===== src/rtl/m_axi_reg_master.sv =====
// Single-outstanding AXI4-Lite-with-ID master. It takes one user command, runs AW+W/B or AR/R,
// then holds a one-entry response until the user consumes it.
module m_axi_reg_master #(
    parameter int unsigned ADDR_W = 32,
    parameter int unsigned DATA_W = 32,
    parameter int unsigned ID_W   = 4
) (
    input  logic                clk,
    input  logic                areset,
    input  logic                cmd_valid_i,
    output logic                cmd_ready_o,
    input  logic                cmd_write_i,
    input  logic [ADDR_W-1:0]   cmd_addr_i,
    input  logic [DATA_W-1:0]   cmd_wdata_i,
    input  logic [DATA_W/8-1:0] cmd_wstrb_i,
    output logic                rsp_valid_o,
    input  logic                rsp_ready_i,
    output logic                rsp_write_o,
    output logic [DATA_W-1:0]   rsp_rdata_o,
    output logic [1:0]          rsp_resp_o,
    output logic                rsp_idmis_o,
    output logic [ID_W-1:0]     awid_o,
    output logic [ADDR_W-1:0]   awaddr_o,
    output logic                awvalid_o,
    input  logic                awready_i,
    output logic [DATA_W-1:0]   wdata_o,
    output logic [DATA_W/8-1:0] wstrb_o,
    output logic                wvalid_o,
    input  logic                wready_i,
    input  logic [ID_W-1:0]     bid_i,
    input  logic [1:0]          bresp_i,
    input  logic                bvalid_i,
    output logic                bready_o,
    output logic [ID_W-1:0]     arid_o,
    output logic [ADDR_W-1:0]   araddr_o,
    output logic                arvalid_o,
    input  logic                arready_i,
    input  logic [ID_W-1:0]     rid_i,
    input  logic [DATA_W-1:0]   rdata_i,
    input  logic [1:0]          rresp_i,
    input  logic                rvalid_i,
    output logic                rready_o
);

    typedef enum logic [2:0] {StIdle, StWrReq, StWrResp, StRdAddr, StRdData, StRsp} state_e;

    state_e                state_q, state_d;
    logic [ADDR_W-1:0]     addr_q;
    logic [DATA_W-1:0]     wdata_q;
    logic [DATA_W/8-1:0]   wstrb_q;
    logic [ID_W-1:0]       id_q, id_d;
    logic                  aw_done_q, aw_done_d;
    logic                  w_done_q, w_done_d;
    logic                  rsp_write_q;
    logic [DATA_W-1:0]     rsp_rdata_q;
    logic [1:0]            rsp_resp_q;
    logic                  rsp_idmis_q;
    logic                  latch_cmd, cap_b, cap_r;
    logic                  aw_hs, w_hs;

    always_comb begin
        state_d     = state_q;
        id_d        = id_q;
        aw_done_d   = aw_done_q;
        w_done_d    = w_done_q;
        latch_cmd   = 1'b0;
        cap_b       = 1'b0;
        cap_r       = 1'b0;
        aw_hs       = 1'b0;
        w_hs        = 1'b0;
        cmd_ready_o = 1'b0;
        awvalid_o   = 1'b0;
        wvalid_o    = 1'b0;
        bready_o    = 1'b0;
        arvalid_o   = 1'b0;
        rready_o    = 1'b0;
        rsp_valid_o = 1'b0;
        unique case (state_q)
            StIdle: begin
                cmd_ready_o = 1'b1;
                if (cmd_valid_i) begin
                    latch_cmd = 1'b1;
                    aw_done_d = 1'b0;
                    w_done_d  = 1'b0;
                    state_d   = cmd_write_i ? StWrReq : StRdAddr;
                end
            end
            StWrReq: begin
                // AW and W retire independently; each valid drops after its own handshake
                awvalid_o = ~aw_done_q;
                wvalid_o  = ~w_done_q;
                aw_hs     = ~aw_done_q & awready_i;
                w_hs      = ~w_done_q & wready_i;
                aw_done_d = aw_done_q | aw_hs;
                w_done_d  = w_done_q | w_hs;
                if (aw_done_d && w_done_d) begin
                    state_d = StWrResp;
                end
            end
            StWrResp: begin
                bready_o = 1'b1;
                if (bvalid_i) begin
                    cap_b   = 1'b1;
                    state_d = StRsp;
                end
            end
            StRdAddr: begin
                arvalid_o = 1'b1;
                if (arready_i) begin
                    state_d = StRdData;
                end
            end
            StRdData: begin
                rready_o = 1'b1;
                if (rvalid_i) begin
                    cap_r   = 1'b1;
                    state_d = StRsp;
                end
            end
            StRsp: begin
                rsp_valid_o = 1'b1;
                if (rsp_ready_i) begin
                    id_d    = id_q + {{(ID_W-1){1'b0}}, 1'b1};
                    state_d = StIdle;
                end
            end
            default: state_d = StIdle;
        endcase
    end

    always_ff @(posedge clk or negedge areset) begin
        if (!areset) begin
            state_q     <= StIdle;
            addr_q      <= '0;
            wdata_q     <= '0;
            wstrb_q     <= '0;
            id_q        <= '0;
            aw_done_q   <= 1'b0;
            w_done_q    <= 1'b0;
            rsp_write_q <= 1'b0;
            rsp_rdata_q <= '0;
            rsp_resp_q  <= 2'b00;
            rsp_idmis_q <= 1'b0;
        end else begin
            state_q   <= state_d;
            id_q      <= id_d;
            aw_done_q <= aw_done_d;
            w_done_q  <= w_done_d;
            if (latch_cmd) begin
                addr_q  <= cmd_addr_i;
                wdata_q <= cmd_wdata_i;
                wstrb_q <= cmd_wstrb_i;
            end
            // A returned ID that differs from the issued one overrides the slave's resp
            if (cap_b) begin
                rsp_write_q <= 1'b1;
                rsp_rdata_q <= '0;
                rsp_idmis_q <= (bid_i != id_q);
                rsp_resp_q  <= (bid_i != id_q) ? 2'b10 : bresp_i;
            end else if (cap_r) begin
                rsp_write_q <= 1'b0;
                rsp_rdata_q <= rdata_i;
                rsp_idmis_q <= (rid_i != id_q);
                rsp_resp_q  <= (rid_i != id_q) ? 2'b10 : rresp_i;
            end
        end
    end

    assign awid_o      = id_q;
    assign arid_o      = id_q;
    assign awaddr_o    = addr_q;
    assign araddr_o    = addr_q;
    assign wdata_o     = wdata_q;
    assign wstrb_o     = wstrb_q;
    assign rsp_write_o = rsp_write_q;
    assign rsp_rdata_o = rsp_rdata_q;
    assign rsp_resp_o  = rsp_resp_q;
    assign rsp_idmis_o = rsp_idmis_q;

endmodule

===== config.mk =====
export PLATFORM = ihp-sg13g2
export DESIGN_NAME = m_axi_reg_master
export DESIGN_NICKNAME = d
export VERILOG_FILES = /design/src/rtl/m_axi_reg_master.sv
export SDC_FILE = /design/constraint.sdc
export NUM_CORES = 1
export LEC_CHECK = 0
export BUFFER_PORTS_ARGS = -buffer_cell sg13g2_buf_2
export CORE_ASPECT_RATIO = 1.4
export CORE_MARGIN = 24
export CORE_UTILIZATION = 40
export DETAILED_ROUTE_END_ITERATION = 6
export PLACE_DENSITY_LB_ADDON = 0.05
export SLEW_MARGIN = 10
export SYNTH_ARGS = -nofsm -noshare
export SYNTH_HDL_FRONTEND = slang
export SYNTH_SLANG_ARGS = --single-unit

===== constraint.sdc =====
create_clock -name clk -period 1.1 [get_ports clk]
set_clock_uncertainty 0.15 [all_clocks]
set_input_delay 0.165 -clock clk [delete_from_list [all_inputs] [get_ports clk]]
set_output_delay 0.165 -clock clk [all_outputs]
set_load 0.03 [all_outputs]

==> impl_metrics.csv, run 1 <==
group,metric,value,unit
status,status,"finished, violations left",
status,failed_checks,"fanout limit, setup timing",
timing,worst_pin_slew,0.301,ns
yosys,yosysTopAreaCell,"dfrbpq_1",
drt,drt-pass1-iter-count,4,
cells_and_area,fin_cells,921,
place,portBuffers,272,
timing,drv_fanout,1,
drt,wl_per_cell,31.0,um
drt,vias_per_cell,5.18,
clock_network,clockBufferDepth,3,
cells_and_area,drive_gt1_share,45.0,%
timing,slew_headroom,88.0,%
setup_path,critPathSlowestCell,"dfrbpq_2",
global_route,grt_pass1_vias,5026,
clock_network,cts_tree,"done",
setup_path,critPathTopFamily,"simple AND/OR/NAND/NOR gates",
timing,fmax,741,MHz
timing,rsz0062_at_grt,"yes",
setup_path,worstPathRequired,0.78,ns
pwr,total_power,0.0237,W
clock_network,insertion_delay,0.36,ns
pwr,p_leak,513,nW
setup_path,critPathMostFrequentCell,"nor2b_2",
yosys,syn_area_per_cell,21.9,um2
global_route,antenna_found_initial,0,
die,rows,45,
drt,wl,28600,um
setup_path,slowest_delay,0.22,ns
cells_and_area,fin_area,0.0167,mm2
setup_path,crit_chain,"nor2b_2 > buf_2 > nor2b_2 > buf_8",
yosys,synth_commonest_cells,"113 x dfrbpq_1, 69 x mux2_1, 39 x buf_1",
cells_and_area,utilization,78.3,%
die,die_w,174,um
place,dpl_cell_area,0.0118,mm2
timing,maxSlewViolCount,0,
timing,finalSetupViolations,119,
die,nWellTaps,0,
yosys,yosysMostFrequentCell,"dfrbpq_1",
yosys,ys_seq_area_share,62.5,%
place,gp_congestion,0.620,
timing,hold_violations,0,
pwr,peakVddDrop,32.2,mV
yosys,yosys_register_bits,113,
yosys,ys.flop_type,"dfrbpq_1",
run,cap_violations,0,
place,dp_hpwl,20100,um
yosys,synth_nets,527,
global_route,track_usage,9.56,%
drt,vias,4774,
yosys,syn_inst,405,
timing,worst_slack,-0.249,ns
clock_network,cts-root-buf,"buf_8",
clock_network,htree_levels,5,
global_route,grt_pass1_wl,41100,um
die,die_height,224,um
yosys,yosys_warnings,1,
timing,fin_crit_sh,123,%
cells_and_area,syn2layout_area_growth,88.5,%
drt,drt_iter0_drc,258,
drt,ant_nets,0,
setup_path,end_kind,"output port",
setup_path,start_kind,"flop",
die,ios,273,
setup_path,critPathMaxFanout,5,
yosys,synth.cell_area,0.00885,mm2
worst_hold_path,hp-class,"input pin to flop",
drt,drcViolationCount,0,
yosys,ys_types,31,
timing,fin_crit,1.35,ns
cells_and_area,nNetsFinal,1030,
die,coreArea,0.0213,mm2
global_route,gr-total-overflow,0,
global_route,grt_max_degree,17,
clock_network,path_clk_slew,0.02,ns
setup_path,cp_data_arrival_time,1.03,ns
die,start_util,41.5,%
cells_and_area,antenna_cells,0,
setup_path,crit_type,"flop to output port",
pwr,powerDensity,1420,mW/mm2
yosys,netlist.area_leader.share,62.5,%
die,fp.dieArea,0.0389,mm2
clock_network,cts_buffers,49,
yosys,ys_top_cells_by_area,"dfrbpq_1 63%, mux2_1 14%, nand3_1 3.7%",
setup_path,path_buf_inv,2,
place,dpl.cell_count,710,
clock_network,clock_sinks,113,
==> cell families after synthesis <==
logic type                after synthesis  synth area share, %
DFF                                   113                 62.5
AOI/OAI and AO/OA                      42                 4.49
muxes                                  69                 14.1
xor gates and xnor gates               12                 1.97
buffers and inverters                  91                 8.75
and+or+nand+nor                        78                 8.12
==> worst paths after layout <==
kind	from	to	slack, ns	depth (start not counted)
max reg2reg	state_q[2]	arid_o[2]	-0.20	7
min reg2reg	rsp_rdata_o[6]	rsp_rdata_o[6]	0.13	2
min in group asynchronous	areset	wdata_o[12]	0.30	2
min	arready_i	state_q[1]	0.03	5
max in group asynchronous	areset	araddr_o[4]	0.12	4
max	state_q[2]	rready_o	-0.25	4
==> through the flow <==
| stage | TNS (ns) | hold WS [ns] | worst slack [ns] |
|---|---|---|---|
| 2_1_floorplan | -7.76 | 0.112 | -0.114 |
| 3_3_place_gp | -2.78 | 0.127 | -0.0666 |
| 3_5_place_dp | -4.58 | 0.131 | -0.111 |
| 4_1_cts | -9.65 | -0.0110 | -0.238 |
| 5_1_grt | -19.66 | 0.0288 | -0.306 |
| 6_report | -12.84 | 0.0298 | -0.249 |
==> per-layer routing <==
layer | up-vias | wire length [um] | GRT usage (%)
Metal1 | 2448 | - | -
Metal3 | 85 | 11800 | 14.0
Metal5 | - | 0 | 0
Metal4 | 0 | 626 | 0.135
Metal2 | 2241 | 16200 | 25.4
==> what timing repair did <==
action,CTS,global route
hold endpoints to repair,109,0
setup endpoints to repair,110,125
pin swaps,25,7
gates resized for setup,99,30
setup buffers,26,11
hold buffers,114,0
==> registers in the layout, indices dropped and copies added, names as in the netlist <==
signal,cells
wdata_o,32
araddr_o,32
rsp_rdata_o,32
arid_o,4
wstrb_o,4
rsp_idmis_o,1
rsp_resp_o,2
state_q,3
w_done_q,1
aw_done_q,1
rsp_write_o,1
==> cell type report <==
type                    count  area [um2]
inverters                  34         191
clock buffers              49        1500
flip-flops and latches    113        5550
repair buffers            509        6750
clock inverters            15        81.6
fillers                   749        4620
multi-input cells         201        2610
==> layout by cell type, fill, tap and decap left out, types with 3 or more instances in the layout <==
| master | n |
|---|---|
| buf_2 | 274 |
| dlygate4sd3_1 | 114 |
| dfrbpq_1 | 106 |
| mux2_1 | 69 |
| buf_8 | 66 |
| buf_1 | 58 |
| inv_1 | 48 |
| buf_16 | 41 |
| nand3_1 | 36 |
| o21ai_1 | 34 |
| dfrbpq_2 | 7 |
| xor2_1 | 6 |
| xnor2_1 | 6 |
| nor2_2 | 5 |
| nor2_1 | 5 |
| buf_4 | 5 |
| and2_1 | 4 |
| and2_2 | 3 |
| nor3_2 | 3 |
| nor2b_2 | 3 |
| nand2_2 | 3 |
| nand2b_1 | 3 |
| a21oi_1 | 3 |
==> report_power, final <==
part	internal [W]	switching [W]	total [W]
combinational	0.00432	0.00451	0.00883
sequential	0.00807	0.000767	0.00884
clock	0.00434	0.00169	0.00604
total	0.0167	0.00697	0.0237
==> worst register-to-register path, delay by kind of cell (launching register included) <==
| family | cells | stage delay, ns |
|---|---|---|
| buffers and inverters | 3 | 0.25 |
| xor gates and xnor gates | 1 | 0.10 |
| DFF | 1 | 0.22 |
| and+or+nand+nor | 3 | 0.46 |
(Power assumes the default switching activity.)
==> inputs of run 2 (changes only) <==
ABC_AREA = 1   (was not set)
CTS_BUF_LIST = sg13g2_buf_4 sg13g2_buf_8   (was not set)
==> run 2 against run 1 <==
Effect of this change: the flow still finishes with violations (fanout limit, setup timing); highest routed layer unchanged; largest power group unchanged; sequential share of layout area increased by 2.1 points; fmax increased by 4.2%; sequential power increased by 3.3%; final area decreased by 5.9%; critical endpoint unchanged.
==> impl_metrics.csv, run 2 <==
group,metric,value,unit
status,status,"finished, violations left",
status,failed_checks,"fanout limit, setup timing",
yosys,syn_area_per_cell,20.9,um2
setup_path,critPathMaxFanout,4,
cells_and_area,fin_cells,909,
drt,drt_iter0_drc,196,
clock_network,path_clk_slew,0.02,ns
setup_path,cp_data_arrival_time,0.98,ns
yosys,ys_top_cells_by_area,"dfrbpq_1 63%, mux2_1 14%, nand2_1 4.6%",
timing,drv_fanout,1,
clock_network,clock_sinks,113,
global_route,track_usage,9.36,%
timing,fin_crit,1.29,ns
pwr,total_power,0.0231,W
yosys,synth_nets,546,
clock_network,cts_buffers,49,
cells_and_area,nNetsFinal,1018,
timing,rsz0062_at_grt,"yes",
global_route,grt_pass1_vias,5055,
setup_path,start_kind,"flop",
drt,wl_per_cell,30.3,um
pwr,comb_power_share,39.5,%
cells_and_area,final_common_cell,"buf_2",
pwr,powerDensity,1470,mW/mm2
setup_path,slowest_delay,0.20,ns
die,start_util,41.5,%
yosys,ys_types,25,
place,dpl.cell_count,712,
drt,vias,4522,
die,ios,273,
cells_and_area,fill_cells,851,
setup_path,end_kind,"output port",
global_route,gr-total-overflow,0,
place,gp_congestion,0.618,
drt,ant_nets,0,
drt,wl,27500,um
yosys,synth_commonest_cells,"113 x dfrbpq_1, 68 x mux2_1, 56 x nand2_1",
clock_network,insertion_delay,0.30,ns
timing,whs,0.0113,ns
die,coreArea,0.0213,mm2
place,dp_hpwl,19500,um
clock_network,clockBufferDepth,3,
cells_and_area,syn2layout_area_growth,77.3,%
timing,fin_crit_sh,118,%
pwr,peakVddDrop,33.6,mV
pwr,intPower,0.0158,W
run,cap_violations,0,
pwr,p_sw_share,31.6,%
timing,slew_headroom,90.9,%
yosys,yosys_warnings,1,
timing,maxSlewViolCount,0,
die,rows,45,
timing,fmax,772,MHz
pwr,pwr-share-seq,39.6,%
timing,worst_pin_slew,0.228,ns
place,portBuffers,272,
yosys,yosysMostFrequentCell,"dfrbpq_1",
setup_path,critPathCapture,"rready_o",
setup_path,r2r_slack,-0.19,ns
global_route,grt_pass1_wl,40500,um
cells_and_area,antenna_cells,0,
die,die_w,174,um
global_route,grt_max_degree,17,
setup_path,regToRegStartpoint,"state_q[0]",
yosys,synth.cell_area,0.00885,mm2
setup_path,crit_chain,"buf_2 > nor2_2 > buf_2 > nand2_2 > inv_4 > buf_8 > buf_16",
yosys,ys_seq_area_share,62.5,%
yosys,syn_inst,424,
pwr,switchingPower,0.00730,W
yosys,yosys_register_bits,113,
pwr,pwr-share-clk,20.9,%
setup_path,critPathSlowestCell,"dfrbpq_2",
yosys,netlist.area_leader.share,62.5,%
timing,hold_violations,0,
setup_path,r2r_cells,12,
yosys,ys.flop_type,"dfrbpq_1",
timing,worst_slack,-0.195,ns
drt,vias_per_cell,4.97,
die,fp.dieArea,0.0389,mm2
setup_path,critPathMostFrequentCell,"buf_2",
global_route,antenna_found_initial,0,
clock_network,cts_tree,"done",
die,nWellTaps,0,
worst_hold_path,hp-class,"input pin to async pin",
timing,finalSetupViolations,112,
cells_and_area,drive_gt1_share,49.0,%
clock_network,htree_levels,5,
setup_path,crit_type,"flop to output port",
setup_path,worstPathRequired,0.78,ns
clock_network,cts-root-buf,"buf_8",
die,die_height,224,um
drt,drt-pass1-iter-count,4,
cells_and_area,mostFrequentLayoutCells,"285 x buf_2, 110 x dfrbpq_1, 107 x dlygate4sd3_1",
setup_path,crit_start,"state_q[0]",
yosys,yosysTopAreaCell,"dfrbpq_1",
timing,setup_total_negative_slack,-14.32,ns
setup_path,reg2reg_to,"rsp_rdata_o[22]",
drt,drcViolationCount,0,
pwr,p_leak,539,nW
-- run 2: cell count changes in the layout (fill, tap and decap cells not counted), sizes merged, moves of 7 or more --
cell         before  now
nand3            36   10
nand2             5   60
buf             444  413
and2              7    0
dlygate4sd3     114  107
inv              49   64
-- run 2: cell type report --
cell class	count	area, um2	share of cell area (%)
Clock buffer	49	1160	7.36
Inverter	49	301	1.92
Multi-Input combinational cell	212	2690	17.2
Timing Repair Buffer	471	5920	37.7
Clock inverter	15	81.6	0.520
Sequential cell	113	5540	35.3
-- run 2: power groups by stage --
stage | clock network, W | logic, W | registers (W)
finish | 0.00482 | 0.00912 | 0.00913
global route | 0.00509 | 0.00960 | 0.00931
CTS | 0.00484 | 0.00883 | 0.00911
detailed placement | 0 | 0.00772 | 0.00913
global placement | 0 | 0.00766 | 0.00908
floorplan | 0 | 0.00330 | 0.0107
-- run 2: metrics by stage --
step | setup WS (ns) | area, um2 | util, %
after floorplan | -0.0826 | 9080 | -
after global placement | -0.0302 | 11800 | 55.2
after detailed placement | -0.0694 | 11800 | 55.2
after CTS | -0.189 | 15500 | 72.7
after global routing | -0.271 | 15700 | 73.7
final | -0.195 | 15700 | 73.7
-- run 2: worst min-delay path by stage --
stage                    from  slack (ns)        endpoint  cells after the start
2_1_floorplan          areset        0.11     araddr_o[0]                      0
3_3_place_gp   rsp_rdata_o[5]        0.13  rsp_rdata_o[5]                      2
3_5_place_dp   rsp_rdata_o[3]        0.13  rsp_rdata_o[3]                      2
4_1_cts            bresp_i[1]       0.001   rsp_resp_o[1]                      4
5_1_grt                areset       0.003      state_q[1]                      1
6_report               areset        0.01      state_q[1]                      1
-- run 2: cell families (layout without fill, tap and decap cells) --
| logic type | count (synthesis) | after routing | synth area share, % |
|---|---|---|---|
| multiplexers | 68 | 68 | 13.9 |
| XOR/XNOR | 11 | 11 | 1.80 |
| AND/OR/NAND/NOR | 92 | 92 | 8.49 |
| buffers and inverters | 99 | 584 | 8.98 |
| flip-flops | 113 | 113 | 62.5 |
| AO/OA/AOI/OAI | 41 | 41 | 4.26 |
-- run 2: repair_timing --
| action | in CTS | in global routing |
|---|---|---|
| hold buffers | 107 | 0 |
| hold endpoints to repair | 109 | 0 |
| setup buffers | 31 | 6 |
| endpoints found under the setup margin | 101 | 118 |
| cloned | 0 | 0 |
| pin swaps | 16 | 7 |
| resized for setup | 67 | 20 |
-- run 2: metal layers --
metal	vias to the layer above	wire (um)	track usage (%)
Metal5	-	0	0
Metal4	0	301	0.101
Metal3	42	11900	14.5
Metal2	2075	15300	23.9
Metal1	2405	-	-
-- run 2: worst max-delay path, delay by kind of cell, from the launching register on --
| kind | cells | cell delay [ns] |
|---|---|---|
| DFF | 1 | 0.20 |
| buffers and inverters | 5 | 0.36 |
| and+or+nand+nor | 2 | 0.14 |
==> inputs of run 3 (changes only) <==
==> constraint.sdc (replaced) <==
create_clock -name clk -period 1.1 [get_ports clk]
set_clock_uncertainty 0.15 [all_clocks]
set_input_delay 0.22 -clock clk [delete_from_list [all_inputs] [get_ports clk]]
set_output_delay 0.22 -clock clk [all_outputs]
set_load 0.03 [all_outputs]
==> run 3 against run 2 <==
Effect of this change: the run still ends with fanout limit, setup timing unresolved; clock power is essentially flat; wire length decreased by 1.1%; power fell by 0.18%; sequential share of layout area is 0.26 points higher; fmax decreased by 2.4%; sequential power up 0.5%; global-route usage fell by 0.20 points; core utilization is 0.44 points lower; final area decreased by 0.60%; largest power group unchanged; via count rose by 0.75%; highest routed layer unchanged; combinational power down 0.7%.
==> impl_metrics.csv, run 3 (synthesis results as in run 2) <==
group,metric,value,unit
global_route,antenna_found_initial,0,
clock_network,cts_tree,"done",
drt,drt-pass1-iter-count,4,
drt,wl,27200,um
timing,finalSetupViolations,119,
cells_and_area,antenna_cells,0,
setup_path,critPathMaxFanout,5,
clock_network,clock_sinks,113,
global_route,grt_pass1_vias,4955,
die,die_height,224,um
setup_path,end_kind,"output port",
pwr,powerDensity,1480,mW/mm2
place,portBuffers,272,
cells_and_area,final_common_cell,"buf_2",
setup_path,worstPathRequired,0.73,ns
timing,slew_headroom,90.9,%
timing,fin_crit_sh,121,%
timing,worst_slack,-0.227,ns
die,fp.dieArea,0.0389,mm2
pwr,switchingPower,0.00722,W
timing,hold_violations,0,
place,dp_hpwl,19800,um
cells_and_area,utilization,73.2,%
die,rows,45,
cells_and_area,fin_area,0.0156,mm2
timing,worst_pin_slew,0.228,ns
global_route,grt_max_degree,17,
pwr,intPower,0.0158,W
die,nWellTaps,0,
clock_network,cts_buffers,49,
place,dpl_cell_area,0.0117,mm2
worst_hold_path,hp-class,"input pin to flop",
clock_network,path_clk_slew,0.02,ns
global_route,grt_pass1_wl,39600,um
worst_hold_path,hold_depth,4,
timing,fmax,754,MHz
pwr,p_leak,543,nW
drt,vias_per_cell,5.00,
cells_and_area,syn2layout_area_growth,76.2,%
global_route,gr-total-overflow,0,
timing,drv_fanout,1,
pwr,total_power,0.0230,W
drt,drt_iter0_drc,166,
status,failed_checks,"fanout limit, setup timing",
cells_and_area,nNetsFinal,1020,
setup_path,cp_data_arrival_time,0.96,ns
cells_and_area,fin_cells,911,
timing,setup_total_negative_slack,-19.04,ns
cells_and_area,mostFrequentLayoutCells,"283 x buf_2, 106 x dfrbpq_1, 100 x dlygate4sd3_1",
drt,drcViolationCount,0,
timing,fin_crit,1.33,ns
drt,vias,4556,
place,dpl.cell_count,714,
run,cap_violations,0,
setup_path,crit_type,"flop to output port",
pwr,p_sw_share,31.4,%
place,gp_congestion,0.613,
pwr,peakVddDrop,22.1,mV
clock_network,clockBufferDepth,3,
drt,wl_per_cell,29.9,um
setup_path,start_kind,"flop",
drt,metal4_length,459,um
cells_and_area,drive_gt1_share,49.0,%
drt,metal2_length,14800,um
drt,ant_nets,0,
die,start_util,41.5,%
status,status,"finished, violations left",
die,ios,273,
setup_path,r2r_cells,8,
clock_network,insertion_delay,0.30,ns
global_route,track_usage,9.17,%
timing,rsz0062_at_grt,"yes",
pwr,comb_power_share,39.3,%
pwr,pwr-share-clk,20.8,%
pwr,pwr-share-seq,39.9,%
clock_network,htree_levels,5,
drt,wl_metal3,11900,um
die,die_w,174,um
die,coreArea,0.0213,mm2
clock_network,cts-root-buf,"buf_8",
timing,maxSlewViolCount,0,
run 3: final cells by class:
| class | instances | area, um2 |
|---|---|---|
| Clock buffer | 49 | 1160 |
| Clock inverter | 15 | 81.6 |
| Fill cell | 867 | 5710 |
| Inverter | 49 | 299 |
| Multi-Input combinational cell | 212 | 2700 |
| Sequential cell | 113 | 5550 |
| Timing Repair Buffer | 473 | 5820 |
run 3: timing repair:
action,4_1_cts,5_1_grt
pin swaps,15,10
endpoints found under the hold margin,100,0
endpoints found under the setup margin,109,125
gates resized for setup,75,30
setup buffers,27,10
hold buffers,100,0
run 3: power groups by stage:
| stage | sequential (W) | clock (W) | combinational, W |
|---|---|---|---|
| 3_5_place_dp | 0.00914 | 0 | 0.00767 |
| 6_report | 0.00918 | 0.00479 | 0.00906 |
| 4_1_cts | 0.00916 | 0.00483 | 0.00881 |
| 2_1_floorplan | 0.0107 | 0 | 0.00330 |
| 5_1_grt | 0.00934 | 0.00505 | 0.00957 |
| 3_3_place_gp | 0.00911 | 0 | 0.00761 |
run 3: metal layers:
| metal | vias to the layer above | share of wire [%] | global-route usage, % |
|---|---|---|---|
| Metal1 | 2400 | - | - |
| Metal5 | - | 0 | 0 |
| Metal2 | 2110 | 54 | 23.0 |
| Metal4 | 0 | 1.7 | 0.0677 |
| Metal3 | 46 | 44 | 14.5 |
run 3: worst max-delay path: stages (launching register included):
cell	delay [ns]
dfrbpq_2	0.22
buf_1	0.09
nand2_2	0.05
buf_1	0.07
nor2_2	0.06
buf_2	0.09
buf_8	0.08
run 3: metrics by stage:
stage	setup WS, ns	hold WS (ns)
6_report	-0.227	0.0137
5_1_grt	-0.292	0.000174
4_1_cts	-0.230	0.00453
3_5_place_dp	-0.0888	0.130
3_3_place_gp	-0.0630	0.127
2_1_floorplan	-0.0826	0.141
run 3: final timing paths:
kind	from	to	slack [ns]
worst min-delay path	cmd_write_i	state_q[1]	0.01
worst max-delay path	state_q[1]	arvalid_o	-0.23
min in group asynchronous	areset	araddr_o[10]	0.16
worst max register to register	state_q[1]	wdata_o[30]	-0.21
max in group asynchronous	areset	araddr_o[8]	0.37
worst min register to register	rsp_rdata_o[3]	rsp_rdata_o[3]	0.13
